===== config.mk =====
export PLATFORM = ihp-sg13g2
export DESIGN_NAME = id_ex_pipe_reg
export DESIGN_NICKNAME = d
export VERILOG_FILES = /design/src/rtl/rv32_pipe_pkg.sv /design/src/rtl/lu_hazard_detect.sv /design/src/rtl/id_ex_pipe_reg.sv
export SDC_FILE = /design/constraint.sdc
export NUM_CORES = 1
export LEC_CHECK = 0
export BUFFER_PORTS_ARGS = -buffer_cell sg13g2_buf_2
export CAP_MARGIN = 40
export CORE_ASPECT_RATIO = 0.75
export CORE_UTILIZATION = 45
export DETAILED_ROUTE_END_ITERATION = 10
export GPL_ROUTABILITY_DRIVEN = 0
export PLACE_DENSITY_LB_ADDON = 0.25
export SLEW_MARGIN = 20
export SYNTH_ARGS = -nofsm -noshare
export SYNTH_HDL_FRONTEND = slang
export SYNTH_HIERARCHICAL = 1
export SYNTH_SLANG_ARGS = --single-unit

===== constraint.sdc =====
create_clock -name clk -period 2.39 [get_ports clk]
set_input_delay 0.478 -clock clk [delete_from_list [all_inputs] [get_ports clk]]
set_output_delay 0.478 -clock clk [all_outputs]
set_load 0.02 [all_outputs]

===== src/rtl/rv32_pipe_pkg.sv =====
// Shared RV32 pipeline definitions: datapath widths and control-field encodings.
package rv32_pipe_pkg;

    localparam int XLEN    = 32;
    localparam int ALUOP_W = 5;
    localparam int REG_W   = 5;

    // ALU operation encodings carried in the ALU opcode field
    typedef enum logic [ALUOP_W-1:0] {
        ALU_ADD  = 5'd0,
        ALU_SUB  = 5'd1,
        ALU_SLL  = 5'd2,
        ALU_SLT  = 5'd3,
        ALU_SLTU = 5'd4,
        ALU_XOR  = 5'd5,
        ALU_SRL  = 5'd6,
        ALU_SRA  = 5'd7,
        ALU_OR   = 5'd8,
        ALU_AND  = 5'd9,
        ALU_LUI  = 5'd10,
        ALU_MUL  = 5'd11,
        ALU_DIV  = 5'd12,
        ALU_REM  = 5'd13
    } alu_op_e;

    // Write-back source select
    typedef enum logic [1:0] {
        WB_ALU = 2'd0,
        WB_MEM = 2'd1,
        WB_PC4 = 2'd2,
        WB_CSR = 2'd3
    } wb_sel_e;

    // Branch / jump kind; zero means no control transfer
    typedef enum logic [3:0] {
        BR_NONE = 4'd0,
        BR_BEQ  = 4'd1,
        BR_BNE  = 4'd2,
        BR_BLT  = 4'd3,
        BR_BGE  = 4'd4,
        BR_BLTU = 4'd5,
        BR_BGEU = 4'd6,
        BR_JAL  = 4'd7,
        BR_JALR = 4'd8
    } br_jmp_e;

    // Immediate format select used by the decoder
    typedef enum logic [2:0] {
        IMM_I = 3'd0,
        IMM_S = 3'd1,
        IMM_B = 3'd2,
        IMM_U = 3'd3,
        IMM_J = 3'd4
    } imm_sel_e;

endpackage


===== src/rtl/lu_hazard_detect.sv =====
// Load-use hazard detector: a load sitting in EX whose destination is read
// by the instruction in ID must be separated from it by one bubble.
module lu_hazard_detect
    import rv32_pipe_pkg::*;
(
    input  logic             ex_valid_i,
    input  logic             ex_mem_read_i,
    input  logic [REG_W-1:0] ex_rd_i,
    input  logic             id_valid_i,
    input  logic             id_uses_rs1_i,
    input  logic [REG_W-1:0] id_rs1_i,
    input  logic             id_uses_rs2_i,
    input  logic [REG_W-1:0] id_rs2_i,
    input  logic             flush_i,
    input  logic             hold_i,
    output logic             lu_stall_o
);

    logic load_in_ex;
    logic rs1_hit;
    logic rs2_hit;

    // x0 is never a real producer, so a load to x0 cannot create a hazard.
    // Flush and hold take priority over the bubble, so the stall is masked then.
    always_comb begin
        load_in_ex = ex_valid_i && ex_mem_read_i && (ex_rd_i != '0);
        rs1_hit    = id_uses_rs1_i && (id_rs1_i == ex_rd_i);
        rs2_hit    = id_uses_rs2_i && (id_rs2_i == ex_rd_i);
        lu_stall_o = load_in_ex && id_valid_i && (rs1_hit || rs2_hit)
                     && !flush_i && !hold_i;
    end

endmodule


===== src/rtl/id_ex_pipe_reg.sv =====
// ID/EX pipeline register with flush, hold and load-use bubble insertion.
module id_ex_pipe_reg #(
    parameter int XLEN    = rv32_pipe_pkg::XLEN,
    parameter int ALUOP_W = rv32_pipe_pkg::ALUOP_W
) (
    input  logic               clk,
    input  logic               rst_n,
    input  logic               hold_i,
    input  logic               flush_i,
    input  logic               id_valid_i,
    input  logic [XLEN-1:0]    id_pc_i,
    input  logic [XLEN-1:0]    id_data1_i,
    input  logic [XLEN-1:0]    id_data2_i,
    input  logic [XLEN-1:0]    id_imm_ext_i,
    input  logic [4:0]         id_rs1_i,
    input  logic [4:0]         id_rs2_i,
    input  logic [4:0]         id_rd_i,
    input  logic               id_uses_rs1_i,
    input  logic               id_uses_rs2_i,
    input  logic [ALUOP_W-1:0] id_alu_op_i,
    input  logic [2:0]         id_funct3_i,
    input  logic               id_alu_src1_i,
    input  logic               id_alu_src2_i,
    input  logic [1:0]         id_wb_sel_i,
    input  logic               id_reg_write_i,
    input  logic               id_mem_read_i,
    input  logic               id_mem_write_i,
    input  logic [3:0]         id_br_jmp_i,
    output logic               ex_valid_o,
    output logic [XLEN-1:0]    ex_pc_o,
    output logic [XLEN-1:0]    ex_data1_o,
    output logic [XLEN-1:0]    ex_data2_o,
    output logic [XLEN-1:0]    ex_imm_ext_o,
    output logic [4:0]         ex_rs1_o,
    output logic [4:0]         ex_rs2_o,
    output logic [4:0]         ex_rd_o,
    output logic               ex_uses_rs1_o,
    output logic               ex_uses_rs2_o,
    output logic [ALUOP_W-1:0] ex_alu_op_o,
    output logic [2:0]         ex_funct3_o,
    output logic               ex_alu_src1_o,
    output logic               ex_alu_src2_o,
    output logic [1:0]         ex_wb_sel_o,
    output logic               ex_reg_write_o,
    output logic               ex_mem_read_o,
    output logic               ex_mem_write_o,
    output logic [3:0]         ex_br_jmp_o,
    output logic               lu_stall_o
);

    import rv32_pipe_pkg::*;

    typedef struct packed {
        logic               valid;
        logic [XLEN-1:0]    pc;
        logic [XLEN-1:0]    data1;
        logic [XLEN-1:0]    data2;
        logic [XLEN-1:0]    imm_ext;
        logic [REG_W-1:0]   rs1;
        logic [REG_W-1:0]   rs2;
        logic [REG_W-1:0]   rd;
        logic               uses_rs1;
        logic               uses_rs2;
        logic [ALUOP_W-1:0] alu_op;
        logic [2:0]         funct3;
        logic               alu_src1;
        logic               alu_src2;
        logic [1:0]         wb_sel;
        logic               reg_write;
        logic               mem_read;
        logic               mem_write;
        logic [3:0]         br_jmp;
    } stage_t;

    stage_t id_s;
    stage_t ex_d;
    stage_t ex_q;
    logic   lu_stall;

    assign id_s = '{
        valid:     id_valid_i,
        pc:        id_pc_i,
        data1:     id_data1_i,
        data2:     id_data2_i,
        imm_ext:   id_imm_ext_i,
        rs1:       id_rs1_i,
        rs2:       id_rs2_i,
        rd:        id_rd_i,
        uses_rs1:  id_uses_rs1_i,
        uses_rs2:  id_uses_rs2_i,
        alu_op:    id_alu_op_i,
        funct3:    id_funct3_i,
        alu_src1:  id_alu_src1_i,
        alu_src2:  id_alu_src2_i,
        wb_sel:    id_wb_sel_i,
        reg_write: id_reg_write_i,
        mem_read:  id_mem_read_i,
        mem_write: id_mem_write_i,
        br_jmp:    id_br_jmp_i
    };

    lu_hazard_detect u_lu_hazard_detect (
        .ex_valid_i    (ex_q.valid),
        .ex_mem_read_i (ex_q.mem_read),
        .ex_rd_i       (ex_q.rd),
        .id_valid_i    (id_valid_i),
        .id_uses_rs1_i (id_uses_rs1_i),
        .id_rs1_i      (id_rs1_i),
        .id_uses_rs2_i (id_uses_rs2_i),
        .id_rs2_i      (id_rs2_i),
        .flush_i       (flush_i),
        .hold_i        (hold_i),
        .lu_stall_o    (lu_stall)
    );

    // Next-state select: flush, then hold, then bubble, then normal load.
    // A bubble is the same all-zero slot a flush produces.
    always_comb begin
        ex_d = ex_q;
        if (flush_i) begin
            ex_d = '0;
        end else if (hold_i) begin
            ex_d = ex_q;
        end else if (lu_stall) begin
            ex_d = '0;
        end else begin
            ex_d = id_s;
            if (!id_valid_i) begin
                ex_d.reg_write = 1'b0;
                ex_d.mem_read  = 1'b0;
                ex_d.mem_write = 1'b0;
                ex_d.br_jmp    = '0;
            end
        end
    end

    // Stage register; reset empties the EX slot without waiting for a clock.
    always_ff @(posedge clk or negedge rst_n) begin
        if (!rst_n) begin
            ex_q <= '0;
        end else begin
            ex_q <= ex_d;
        end
    end

    assign ex_valid_o     = ex_q.valid;
    assign ex_pc_o        = ex_q.pc;
    assign ex_data1_o     = ex_q.data1;
    assign ex_data2_o     = ex_q.data2;
    assign ex_imm_ext_o   = ex_q.imm_ext;
    assign ex_rs1_o       = ex_q.rs1;
    assign ex_rs2_o       = ex_q.rs2;
    assign ex_rd_o        = ex_q.rd;
    assign ex_uses_rs1_o  = ex_q.uses_rs1;
    assign ex_uses_rs2_o  = ex_q.uses_rs2;
    assign ex_alu_op_o    = ex_q.alu_op;
    assign ex_funct3_o    = ex_q.funct3;
    assign ex_alu_src1_o  = ex_q.alu_src1;
    assign ex_alu_src2_o  = ex_q.alu_src2;
    assign ex_wb_sel_o    = ex_q.wb_sel;
    assign ex_reg_write_o = ex_q.reg_write;
    assign ex_mem_read_o  = ex_q.mem_read;
    assign ex_mem_write_o = ex_q.mem_write;
    assign ex_br_jmp_o    = ex_q.br_jmp;
    assign lu_stall_o     = lu_stall;

endmodule


===== ihp-sg13g2_excerpts/config.mk =====
# Excerpt of ihp-sg13g2/config.mk
# A value set with ?= is a default, which the design's own settings replace.
export DONT_USE_CELLS += \
sg13g2_lgcp_1 \
sg13g2_sighold \
sg13g2_slgcp_1 \
sg13g2_dfrbp_2
export IO_PLACER_V ?= Metal2
export IO_PLACER_H ?= Metal3
export CORE_MARGIN ?= 17.5
export PLACE_DENSITY ?= 0.65
export MIN_ROUTING_LAYER    ?= Metal2
export MAX_ROUTING_LAYER    ?= Metal5

===== ihp-sg13g2_excerpts/tech.lef =====
# Excerpt of ihp-sg13g2/lef/sg13g2_tech.lef
LAYER Metal1
  TYPE ROUTING ;
  DIRECTION HORIZONTAL ;
  PITCH 0.42 ;
  WIDTH 0.16 ;
END Metal1
LAYER Metal2
  TYPE ROUTING ;
  DIRECTION VERTICAL ;
  PITCH 0.48 ;
  WIDTH 0.20 ;
END Metal2
LAYER Metal3
  TYPE ROUTING ;
  DIRECTION HORIZONTAL ;
  PITCH 0.42 ;
  WIDTH 0.20 ;
END Metal3
LAYER Metal4
  TYPE ROUTING ;
  DIRECTION VERTICAL ;
  PITCH 0.48 ;
  WIDTH 0.20 ;
END Metal4
LAYER Metal5
  TYPE ROUTING ;
  DIRECTION HORIZONTAL ;
  PITCH 0.42 ;
  WIDTH 0.20 ;
END Metal5
# Excerpt of ihp-sg13g2/lef/sg13g2_stdcell.lef
SITE CoreSite
  CLASS CORE ;
  SIZE 0.48 BY 3.78 ;
END CoreSite

===== ihp-sg13g2_excerpts/setRC.tcl =====
# Excerpt of ihp-sg13g2/setRC.tcl
# kohm/um and pF/um, for estimates until the routed wires are extracted.
set_layer_rc -layer Metal2 -resistance 2.53519E-03 -capacitance 1.69121E-04
set_layer_rc -layer Metal3 -resistance 1.54329E-03 -capacitance 1.82832E-04
set_layer_rc -layer Metal4 -resistance 6.31424E-04 -capacitance 1.66454E-04
set_layer_rc -layer Metal5 -resistance 6.84051E-04 -capacitance 8.57431E-05
set_wire_rc -signal -resistance 2.07259E-03 -capacitance 1.73072E-04
set_wire_rc -clock -resistance 2.48603E-03 -capacitance 1.44812E-04

===== ihp-sg13g2_excerpts/cells.lib =====
/* Excerpt of the cell library that the flow read, with its values unchanged. It holds, for a
   selection of cell families, the type with the most total area after synthesis of the first run.
   It also covers part of the worst setup path after layout of the first run. Some of that path's
   arcs have their delay table, with only the index points near the path's slews and loads. Where
   several tables fit an arc's edges, the slowest sets its delay; tables that set no delay on this
   path are left out. The other tables are samples, cut to their first index points. Everything else
   is left out. */
/* ihp-sg13g2/lib/sg13g2_stdcell_typ_1p20V_25C.lib */
library (sg13g2_stdcell_typ_1p20V_25C) {
  delay_model : table_lookup;
  capacitive_load_unit (1,pf);
  leakage_power_unit : "1pW";
  time_unit : "1ns";
  voltage_unit : "1V";
  nom_temperature : 25;
  nom_voltage : 1.2;
  operating_conditions (sg13g2_stdcell_typ_1p20V_25C) {
    process : 1;
    temperature : 25;
    voltage : 1.2;
  }
  lu_table_template (TIMING_DELAY_7x7ds1) {
    variable_1 : input_net_transition;
    variable_2 : total_output_net_capacitance;
  }
  power_lut_template (passive_POWER_7x1ds1) {
    variable_1 : input_transition_time;
  }
  cell (sg13g2_a221oi_1) {
    area : 14.5152;
    pin (Y) {
      direction : "output";
      function : "!((A1*A2)+(B1*B2)+C1)";
      max_capacitance : 0.3;
      timing () {
        related_pin : "B2";
        timing_sense : negative_unate;
        timing_type : combinational;
        when : "(A1 * !A2 * B1 * !C1)";
        cell_rise (TIMING_DELAY_7x7ds1) {
          index_1 ("0.0186, 0.0966");
          index_2 ("0.001, 0.0234");
          values ( \
            "0.107336, 0.3069", \
            "0.136267, 0.33759" \
          );
        }
      }
    }
    pin (A1) {
      direction : "input";
      capacitance : 0.00296655;
    }
    pin (A2) {
      direction : "input";
      capacitance : 0.00300247;
    }
    pin (B1) {
      direction : "input";
      capacitance : 0.00292453;
    }
    pin (B2) {
      direction : "input";
      capacitance : 0.00302059;
    }
    pin (C1) {
      direction : "input";
      capacitance : 0.0028559;
    }
  }
  cell (sg13g2_buf_1) {
    area : 7.2576;
    pin (X) {
      direction : "output";
      function : "A";
      max_capacitance : 0.3;
      timing () {
        related_pin : "A";
        timing_sense : positive_unate;
        timing_type : combinational;
        cell_rise (TIMING_DELAY_7x7ds1) {
          index_1 ("0.0966, 0.174, 0.3294");
          index_2 ("0.039, 0.0648, 0.108");
          values ( \
            "0.192875, 0.26469, 0.385024", \
            "0.214343, 0.286279, 0.406452", \
            "0.246186, 0.317797, 0.437829" \
          );
        }
      }
    }
    pin (A) {
      direction : "input";
      capacitance : 0.00226339;
    }
  }
  cell (sg13g2_buf_2) {
    area : 9.072;
    pin (X) {
      direction : "output";
      function : "A";
      max_capacitance : 0.6;
      timing () {
        related_pin : "A";
        timing_sense : positive_unate;
        timing_type : combinational;
        cell_rise (TIMING_DELAY_7x7ds1) {
          index_1 ("0.174, 0.3294");
          index_2 ("0.001, 0.0468");
          values ( \
            "0.117733, 0.190429", \
            "0.152792, 0.229717" \
          );
        }
      }
    }
    pin (A) {
      direction : "input";
      capacitance : 0.00261926;
    }
  }
  cell (sg13g2_dfrbpq_1) {
    area : 48.9888;
    cell_leakage_power : 510.516;
    pin (Q) {
      direction : "output";
      function : "IQ";
      max_capacitance : 0.3;
      timing () {
        related_pin : "CLK";
        timing_sense : non_unate;
        timing_type : rising_edge;
        cell_fall (TIMING_DELAY_7x7ds1) {
          index_1 ("0.0186, 0.0966, 0.174");
          index_2 ("0.0234, 0.039");
          values ( \
            "0.209118, 0.243731", \
            "0.246853, 0.281603", \
            "0.272107, 0.306819" \
          );
        }
      }
    }
    pin (CLK) {
      direction : "input";
      capacitance : 0.00276968;
      internal_power () {
        rise_power (passive_POWER_7x1ds1) {
          index_1 ("0.0186, 0.0966, 0.174");
          values ( \
            "0.0110468, 0.0106605, 0.0106869" \
          );
        }
      }
    }
    pin (D) {
      direction : "input";
      capacitance : 0.00141962;
    }
    pin (RESET_B) {
      direction : "input";
      capacitance : 0.00508666;
    }
    ff (IQ,IQN) {
      clear : "RESET_B'";
      clocked_on : "CLK";
      next_state : "D";
    }
  }
  cell (sg13g2_nand2b_1) {
    area : 9.072;
    cell_leakage_power : 128.618;
    pin (Y) {
      direction : "output";
      function : "!(!A_N*B)";
      max_capacitance : 0.3;
    }
    pin (A_N) {
      direction : "input";
      capacitance : 0.00224218;
    }
    pin (B) {
      direction : "input";
      capacitance : 0.00302537;
    }
  }
  cell (sg13g2_nand3_1) {
    area : 9.072;
    pin (Y) {
      direction : "output";
      function : "!(A*B*C)";
      max_capacitance : 0.3;
      timing () {
        related_pin : "B";
        timing_sense : negative_unate;
        timing_type : combinational;
        cell_fall (TIMING_DELAY_7x7ds1) {
          index_1 ("0.0186, 0.0966, 0.174");
          index_2 ("0.001, 0.0234, 0.039");
          values ( \
            "0.0533148, 0.188643, 0.281644", \
            "0.0793009, 0.223065, 0.316535", \
            "0.0964369, 0.254611, 0.349713" \
          );
        }
      }
    }
    pin (A) {
      direction : "input";
      capacitance : 0.00287977;
    }
    pin (B) {
      direction : "input";
      capacitance : 0.00300949;
    }
    pin (C) {
      direction : "input";
      capacitance : 0.00297917;
    }
  }
  cell (sg13g2_nor2b_1) {
    area : 9.072;
    cell_leakage_power : 130.258;
    pin (Y) {
      direction : "output";
      function : "!(A+!B_N)";
      max_capacitance : 0.3;
    }
    pin (A) {
      direction : "input";
      capacitance : 0.00292348;
    }
    pin (B_N) {
      direction : "input";
      capacitance : 0.00226593;
    }
  }
  cell (sg13g2_nor4_1) {
    area : 10.8864;
    pin (Y) {
      direction : "output";
      function : "!(A+B+C+D)";
      max_capacitance : 0.3;
      timing () {
        related_pin : "B";
        timing_sense : negative_unate;
        timing_type : combinational;
        cell_rise (TIMING_DELAY_7x7ds1) {
          index_1 ("0.0186, 0.0966");
          index_2 ("0.001, 0.0234, 0.039");
          values ( \
            "0.110973, 0.377816, 0.561058", \
            "0.136035, 0.404107, 0.587948" \
          );
        }
      }
    }
    pin (A) {
      direction : "input";
      capacitance : 0.00298675;
    }
    pin (B) {
      direction : "input";
      capacitance : 0.003003;
    }
    pin (C) {
      direction : "input";
      capacitance : 0.00297233;
    }
    pin (D) {
      direction : "input";
      capacitance : 0.00283259;
    }
  }
  cell (sg13g2_xor2_1) {
    area : 14.5152;
    pin (X) {
      direction : "output";
      function : "(A^B)";
      max_capacitance : 0.3;
      timing () {
        related_pin : "A";
        timing_sense : positive_unate;
        timing_type : combinational;
        when : "!B";
        cell_fall (TIMING_DELAY_7x7ds1) {
          index_1 ("0.0966, 0.174");
          index_2 ("0.001, 0.0234, 0.039");
          values ( \
            "0.116582, 0.179129, 0.214719", \
            "0.136023, 0.200303, 0.236138" \
          );
        }
      }
    }
    pin (A) {
      direction : "input";
      capacitance : 0.00574527;
    }
    pin (B) {
      direction : "input";
      capacitance : 0.00513561;
    }
  }
}

== Cells and area after synthesis of the first run, for the excerpt's cell types ==
{| class="wikitable"
|+ Instances and area
! cell !! number !! area (um^2)
|-
| dfrbpq_1 || 165 || 8083.2
|-
| nor2b_1 || 164 || 1487.8
|-
| nand2b_1 || 157 || 1424.3
|-
| buf_2 || 24 || 217.7
|-
| xor2_1 || 8 || 116.1
|-
| buf_1 || 15 || 108.9
|-
| nor4_1 || 3 || 32.7
|-
| nand3_1 || 2 || 18.1
|-
| a221oi_1 || 1 || 14.5
|-
| types not in the excerpt (11) || 372 || 3485.2
|-
| total || 911 || 14988.5
|}

== Worst setup path after layout of the first run, arc by arc ==
With extracted wires. A load is pins plus wire; the timer also models wire resistance, so a delay can differ from the table's value at that load.

* Kind: flip-flop to output port
* Launch clock arrival: 0.3682 ns

{| class="wikitable"
|+ Arcs
! cell !! pins !! edge in and out !! input wire delay (ns) !! input transition (ns) !! fanout !! load capacitance (pF) !! arc delay (ns)
|-
| dfrbpq_1 || CLK->Q || rise->fall || 0.0000 || 0.0244 || 5 || 0.0369 || 0.2412
|-
| xor2_1 || A->X || fall->fall || 0.0010 || 0.1183 || 1 || 0.0043 || 0.1314
|-
| nor4_1 || B->Y || fall->rise || 0.0000 || 0.0602 || 1 || 0.0066 || 0.1912
|-
| nand3_1 || B->Y || rise->fall || 0.0001 || 0.1684 || 1 || 0.0046 || 0.1205
|-
| a221oi_1 || B2->Y || fall->rise || 0.0000 || 0.0780 || 3 || 0.0119 || 0.2272
|-
| buf_1 || A->X || rise->rise || 0.0001 || 0.2097 || 8 || 0.0429 || 0.2320
|-
| buf_2 || A->X || rise->rise || 0.0009 || 0.1804 || 1 || 0.0227 || 0.1536
|}

* Data arrival time: 1.6676 ns
* Required time: 1.9120 ns
* Path slack: 0.2444 ns

==> metrics.txt, run 1 <==
worst vdd ir=around 6.1 mV; # hold bufs at CTS=0; startpoint types=flip-flop; max-fanout violation count=1; worst hold-check path type=in2reg; failing checks=max-fanout violations; n_taps=0; Max Slew Vio Count=0; Root Buffer=buf_8; layout cell share with drive strength beyond 1=0.284; Mean Syn Cell Area=16.5 um2; # clock sinks=approximately 170; total gr overflow=0; GRT Metal3 Usage=0.167; Starting DRT DRC Count=310; diodes inserted=0; number of global-route vias before repair=7622; f_max=466 MHz; Die Span X=246 um; Lkg Pwr=954 nW; first-pass GRT wire length=between 50 and 60 mm; number of distinct library cells after synthesis=20; hold slack=approximately 0.29 ns; number of H-tree levels=5; postcts setup bufs=0; sequential share of the synthesized area=0.539; global route hottest layer=Metal2; Final min period=2.15 ns; post-CTS resize count=0; Num CTS Buffers=49; RSZ-0062 raised after global routing=false; Max Cap Viol=0; initial antenna violation count=0; outcome=finished, violations left; crit-path max cell delay=0.24 ns; crit-path cells=xor2_1 > nor4_1 > nand3_1 > a221oi_1 > buf_1 > buf_2; Max clock buf depth=3; Setup TNS Final=0 ns; Layout Area Growth over Synthesis=30.0%; Residual DRC=0; Mapped Area=around 15000 um2; hold endpoint=ex_valid_o; pwr/cell area=slightly below 400 nW/um2; Worst R2R Path Depth=10; DR vias=7184; Via density=5.29; Die ar.=47400 um2; worst skew pair latency=between 0.3 and 0.4 ns; Routed Antenna Nets=0; post-detail-place hpwl=28.9 mm; CTS tree=built; final core occ=0.598; WS Path Type=reg2out; clock-pin slew on the worst setup and hold paths=around 0.020 ns; worst-path fanout max=8; initial core utilization=0.460; Cells after Synth=911; reg2reg setup slack=0.53 ns; Buf+Inv Stages, Crit Path=2; family with the most delay on the worst path=buffers and inverters; Metal2 Resource Use GR=0.229; Critical Path RT=1.91 ns; Critical Path AT=around 1.7 ns; Port Buffers=approximately 330; Routed wire per std cell=26.2 um; DP Area=18000 um2; Slew @ Worst Pin=0.378 ns; Placement Rows=41; Synth Net Count=1080; Tcrit/Tclk final=0.898; worst flop-to-flop path startpoint=ex_rd_o[2]; YS warnings=4; Crit-path slowest cell=dfrbpq_1; # setup viols final=0; GRT Overall Usage=0.0972; Synth Flop Type=dfrbpq_1; HP Start=flush_i; Worst R2R End=ex_data1_o[12]; Worst Skew=0.00727 ns; fin nets=1524; Metal4 Track Usage GR=0; io pins=335; Crit. End Element=output port; Slew Limit Headroom=0.849; FF+latch count, synth=165; final hold violation count=0; Total Routed Length=35.6 mm; Die Y=193 um; pin count of the biggest net entering global routing=17; WHS Path Cells=2; Core Region=32600 um2; final instance area=19500 um2; DRT Pass-1 Iters=4
==> area by class of cell <==
cell class	instances	area (um2)
Clock inverter	5	27.2
Sequential cell	165	8080
Clock buffer	49	1500
Fill cell	1750	13100
Timing Repair Buffer	468	4010
Inverter	1	5.44
Multi-Input combinational cell	670	5860
==> worst max path at each step <==
stage,end,cells after the start,start
global placement,ex_pc_o[14],11,id_rs2_i[2]
CTS,lu_stall_o,6,ex_rd_o[2]
finish,lu_stall_o,6,ex_rd_o[2]
global route,lu_stall_o,6,ex_rd_o[2]
detailed placement,ex_data1_o[12],11,id_rs2_i[1]
floorplan,ex_data1_o[10],10,id_rs2_i[1]
==> sequential cells by signal, indices dropped and copies added (netlist names), 2 cells and up <==
name and flops:
ex_imm_ext_o 32, ex_data2_o 32, ex_br_jmp_o 4, ex_rs1_o 5, ex_data1_o 32, ex_rs2_o 5, ex_rd_o 5, ex_alu_op_o 5
ex_funct3_o 3, ex_pc_o 32, ex_wb_sel_o 2
==> Yosys cell counts (all sizes together), types with 2 or more instances <==
cell type,instances,share of area
nor2,10,0.0048
nand2,157,0.076
a22oi,8,0.0058
xor2,8,0.0077
xnor2,2,0.0019
buf,75,0.070
dfrbpq,165,0.54
nor2b,164,0.099
nand2b,157,0.095
nor4,3,0.0022
nand3,2,0.0012
o21ai,156,0.094
==> per-stage QoR <==
step	setup WS [ns]	instances	power (W)
finish	0.244	1358	0.00749
global route	0.0797	1358	0.00772
floorplan	0.559	911	0.00433
global placement	0.282	1304	0.00464
detailed placement	0.180	1304	0.00465
CTS	0.180	1358	0.00753
==> cell usage in the layout, fill, tap and decap left out <==
cell type / count
a22oi_1: 8
buf_2: 336
nand2_1: 157
buf_16: 16
nor2_1: 10
buf_8: 33
buf_1: 131
nand4_1: 1
nor2b_1: 164
a221oi_1: 1
nand3_1: 2
nand2b_1: 157
xnor2_1: 2
a21oi_1: 1
inv_1: 6
buf_4: 1
dfrbpq_1: 165
xor2_1: 8
o21ai_1: 156
nor4_1: 3
==> logic make-up after synthesis <==
| family | synth area share |
|---|---|
| and+or+nand+nor | 0.279 |
| AOI/OAI and AO/OA | 0.102 |
| DFF | 0.539 |
| buffers and inverters | 0.0700 |
| xor gates and xnor gates | 0.00968 |
==> layer usage <==
metal | share of wire | wire length (um) | vias up
Metal2 | 0.52 | 18600 | 3192
Metal5 | 0 | 0 | -
Metal4 | 0.0091 | 325 | 0
Metal3 | 0.47 | 16600 | 64
Metal1 | - | - | 3928
==> where the power goes <==
group	switching, W	internal [W]
sequential	0.0000562	0.00390
combinational	0.000352	0.000309
clock	0.000887	0.00199
(Power assumes the default switching activity.)
==> run 2: changes to the inputs <==
--- a/config.mk
+++ b/config.mk
@@ -11,7 +11,7 @@
 export CORE_UTILIZATION = 45
 export DETAILED_ROUTE_END_ITERATION = 10
 export GPL_ROUTABILITY_DRIVEN = 0
-export PLACE_DENSITY_LB_ADDON = 0.25
+export PLACE_DENSITY = 0.74
 export SLEW_MARGIN = 20
 export SYNTH_ARGS = -nofsm -noshare
 export SYNTH_HDL_FRONTEND = slang
==> metrics.txt, run 2 (synthesis results as in run 1) <==
Tcrit/Tclk final=0.868; n_taps=0; Core Region=about 33000 um2; DRT Pass-1 Iters=4; startpoint types=flip-flop; Setup TNS Final=0 ns; Lkg Pwr=953 nW; Final WS setup=0.315 ns; Crit. End Element=output port; # setup viols final=0; total power=0.00750 W; # hold bufs at CTS=0; Buf+Inv Stages, Crit Path=2; max-fanout violation count=1; Slew Limit Headroom=0.856; Slew @ Worst Pin=0.362 ns; crit-path max cell delay=0.25 ns; Critical Path Start=ex_rd_o[2]; f_max=482 MHz; post-detail-place hpwl=slightly below 30 mm; Register Area=8080 um2; Critical Path RT=1.91 ns; Port Buffers=~330; Residual DRC=0; Switching Fraction=0.174; WS Path Type=reg2out; Layout Area Growth over Synthesis=30.6%; most common cell after layout, fill and taps aside=buf_2; fin nets=1524; pwr/cell area=383 nW/um2; Die Span X=246 um; family with the most delay on the worst path=buffers and inverters; io pins=335; Critical Path AT=1.60 ns; CP dominant cell by count=buf_2; dpl ws=approximately 0.30 ns; clock-pin slew on the worst setup and hold paths=around 0.03 ns; HP Start=flush_i; Final min period=~2.1 ns; Placement Rows=just over 40; postcts setup bufs=0; pin count of the biggest net entering global routing=17; Via density=~5.4; Metal4 Wirelength=about 570 um; Die Y=193 um; Internal Pwr Total=0.00620 W; initial antenna violation count=0; hold slack=around 0.30 ns; Root Buffer=buf_8; worst vdd ir=5.81 mV; final core occ=0.601; crit-path cells=xor2_1 > nor4_1 > nand3_1 > a221oi_1 > buf_2 > buf_2; worst skew pair latency=between 0.3 and 0.4 ns; Routed Antenna Nets=0; RSZ-0062 raised after global routing=false; Total Routed Length=36.2 mm; most frequent cells in the layout=346 x buf_2, 165 x dfrbpq_1, 164 x nor2b_1; layout cell share with drive strength beyond 1=0.295; Sequential Power Share=0.527; worst hold-check path type=in2reg; total gr overflow=0; Starting DRT DRC Count=346; fill count=1744; outcome=finished, violations left; Max Cap Viol=0; Num CTS Buffers=just under 50; wire length on Metal2=18.8 mm; worst flop-to-flop path startpoint=ex_rd_o[2]; DR top layer=Metal4; P_sw=~0.0013 W; Combinational Power Share=0.088; Die ar.=~47000 um2; Multi-input gate area=5860 um2; initial core utilization=0.460; GRT Overall Usage=0.0983; failing checks=max-fanout violations; clock power share=0.385; Worst Skew=between 0.005 and 0.006 ns; worst-path fanout max=6; Max clock buf depth=3; first-pass GRT wire length=around 54 mm; final hold violation count=0; DR vias=7357; number of global-route vias before repair=7754; CTS tree=built; diodes inserted=0; number of H-tree levels=5; post-CTS resize count=0; # clock sinks=165; Detail Route Metal3 WL=between 15 and 20 mm; Crit-path slowest cell=a221oi_1; Max Slew Vio Count=0; Routed wire per std cell=26.6 um
[run 2: cell count changes in the layout (fill, tap and decap cells not counted)]
| cell | before | now |
|---|---|---|
| buf_2 | 336 | 346 |
| buf_4 | 1 | 0 |
| buf_8 | 33 | 38 |
| buf_1 | 131 | 117 |
[run 2: through the flow]
stage / instances / instance area [um2]
final: 1358 / 19600
after global routing: 1358 / 19600
after CTS: 1358 / 19600
after detailed placement: 1304 / 18100
after global placement: 1304 / 18100
after floorplan: 911 / 15000
[run 2: power by group through the flow]
stage / clock network, W / logic, W / registers (W)
2_1_floorplan: 0 / 0.000283 / 0.00405
3_3_place_gp: 0 / 0.000652 / 0.00399
3_5_place_dp: 0 / 0.000660 / 0.00398
4_1_cts: 0.00292 / 0.000662 / 0.00396
5_1_grt: 0.00304 / 0.000717 / 0.00397
6_report: 0.00289 / 0.000660 / 0.00396
[run 2: per-layer routing]
metal / vias up / track usage
Metal4: 0 / 0
Metal5: - / 0
Metal1: 3927 / -
Metal3: 92 / 0.168
Metal2: 3338 / 0.232
[run 2: final cells by class]
cell class	instances	share of cell area
Clock buffer	49	0.0768
Clock inverter	5	0.00139
Inverter	1	0.000278
Multi-Input combinational cell	670	0.299
Sequential cell	165	0.413
Timing Repair Buffer	468	0.210
[run 2: final timing paths]
path,to,slack [ns],cells after the start
max,lu_stall_o,0.32,6
min,ex_alu_src1_o,0.30,2
max reg2reg,ex_imm_ext_o[16],0.55,11
min reg2reg,ex_pc_o[31],0.34,2
max in group asynchronous,ex_data1_o[13],1.29,4
min in group asynchronous,ex_imm_ext_o[2],0.52,2
==> run 3: changes to the inputs <==
==> constraint.sdc (replaced) <==
create_clock -name clk -period 2.39 [get_ports clk]
set_input_delay 0.3585 -clock clk [delete_from_list [all_inputs] [get_ports clk]]
set_output_delay 0.3585 -clock clk [all_outputs]
set_load 0.02 [all_outputs]
==> metrics.txt, run 3 (synthesis results as in run 1) <==
Die ar.=47400 um2; Switching Fraction=0.173; post-detail-place hpwl=29.5 mm; worst-path fanout max=6; clock power share=0.384; WS Path Type=reg2out; Internal Pwr Total=0.00620 W; first-pass GRT wire length=54.2 mm; Lkg Pwr=approximately 950 nW; worst hold-check path type=in2reg; fin nets=about 1500; outcome=finished, violations left; most frequent cells in the layout=340 x buf_2, 165 x dfrbpq_1, 164 x nor2b_1; pin count of the biggest net entering global routing=17; Routed Antenna Nets=0; initial core utilization=0.460; Critical Path AT=1.57 ns; Port Buffers=334; Slew Limit Headroom=0.841; worst skew pair latency=0.37 ns; number of H-tree levels=5; # clock sinks=~170; Final min period=1.92 ns; Routed wire per std cell=around 26 um; Crit. End Element=output port; layout cell share with drive strength beyond 1=0.289; # setup viols final=0; diodes inserted=0; Placement Rows=41; Tcrit/Tclk final=0.805; P_sw=0.00130 W; Worst Skew=around 0.0063 ns; crit-path cells=xor2_1 > nor4_1 > nand3_1 > a221oi_1 > buf_1 > buf_2; number of global-route vias before repair=approximately 7800; Crit-path slowest cell=dfrbpq_1; # hold bufs at CTS=0; Die Y=193 um; clock-pin slew on the worst setup and hold paths=0.03 ns; Num CTS Buffers=49; Total Routed Length=36.1 mm; Residual DRC=0; n_taps=0; Root Buffer=buf_8; Die Span X=246 um; total gr overflow=0; Starting DRT DRC Count=330; Max clock buf depth=3; Via density=5.39; initial antenna violation count=0; Placed Cells=1310; RSZ-0062 raised after global routing=false; Slew @ Worst Pin=0.400 ns; DR vias=7364; reg2reg setup slack=0.51 ns; Setup TNS Final=0 ns; Combinational Power Share=0.088; max-fanout violation count=1; pwr/cell area=382 nW/um2; crit-path max cell delay=approximately 0.26 ns; failing checks=max-fanout violations; worst vdd ir=a little over 10 mV; DRT Pass-1 Iters=4; startpoint types=flip-flop; CTS tree=built; Max Cap Viol=0; post-CTS resize count=0; GRT Overall Usage=0.0990; Final Non-Filler Cells=~1400; io pins=between 300 and 400; final hold violation count=0; f_max=slightly above 500 MHz; most common cell after layout, fill and taps aside=buf_2; Critical Path RT=2.03 ns; Layout Area Growth over Synthesis=31.0%; Sequential Power Share=0.528; Max Slew Vio Count=0; Core Region=~33000 um2
==> run 3: area by class of cell <==
class	count	area (um2)
multi-input cells	670	5860
flip-flops and latches	165	8080
inverters	1	5.44
fillers	1709	13000
clock buffers	49	1500
clock inverters	5	27.2
repair buffers	476	4150
==> run 3: path summary, 6_finish.rpt <==
path	startpoint	end	cells past startpoint
hold reg to reg	ex_valid_o	ex_valid_o	2
hold / removal	flush_i	ex_wb_sel_o[1]	2
setup / recovery	ex_rd_o[1]	lu_stall_o	6
setup reg to reg	ex_rd_o[1]	ex_imm_ext_o[8]	11
min in group asynchronous	rst_n	ex_pc_o[27]	1
max in group asynchronous	rst_n	ex_data2_o[13]	4
==> run 3: power by group through the flow <==
| stage | logic, W | registers [W] | clock network (W) |
|---|---|---|---|
| after floorplan | 0.000283 | 0.00405 | 0 |
| after global placement | 0.000653 | 0.00399 | 0 |
| after detailed placement | 0.000661 | 0.00399 | 0 |
| after CTS | 0.000663 | 0.00396 | 0.00290 |
| after global routing | 0.000720 | 0.00397 | 0.00303 |
| final | 0.000660 | 0.00396 | 0.00288 |
==> run 3: repair_timing <==
item | 4_1_cts | 5_1_grt
endpoints found under the hold margin | 0 | 0
endpoints found under the setup margin | 0 | 1
setup buffers | 0 | 2
==> run 3: metal layers <==
layer / up-vias / wire length (um) / GRT usage
Metal5: - / 0 / 0
Metal4: 0 / 364 / 0
Metal3: 76 / 17000 / 0.169
Metal2: 3339 / 18800 / 0.234
Metal1: 3949 / - / -
==> run 3: critical path: cells and delay by family (launching register included) <==
| kind | cells | cell delay [ns] |
|---|---|---|
| compound gates | 1 | 0.22 |
| xor+xnor | 1 | 0.11 |
| buf+inv | 2 | 0.30 |
| simple gates | 2 | 0.32 |
| flops | 1 | 0.26 |
==> run 3: per-stage QoR <==
step / power, W / cell area (um2) / hold WS, ns / util / setup WS, ns
after floorplan: 0.00433 / 15000 / 0.346 / - / 0.678
after global placement: 0.00464 / 18100 / 0.314 / 0.555 / 0.154
after detailed placement: 0.00465 / 18100 / 0.319 / 0.555 / 0.130
after CTS: 0.00753 / 19600 / 0.128 / 0.602 / 0.0393
after global routing: 0.00772 / 19600 / 0.126 / 0.602 / 0.351
final: 0.00750 / 19600 / 0.144 / 0.602 / 0.465
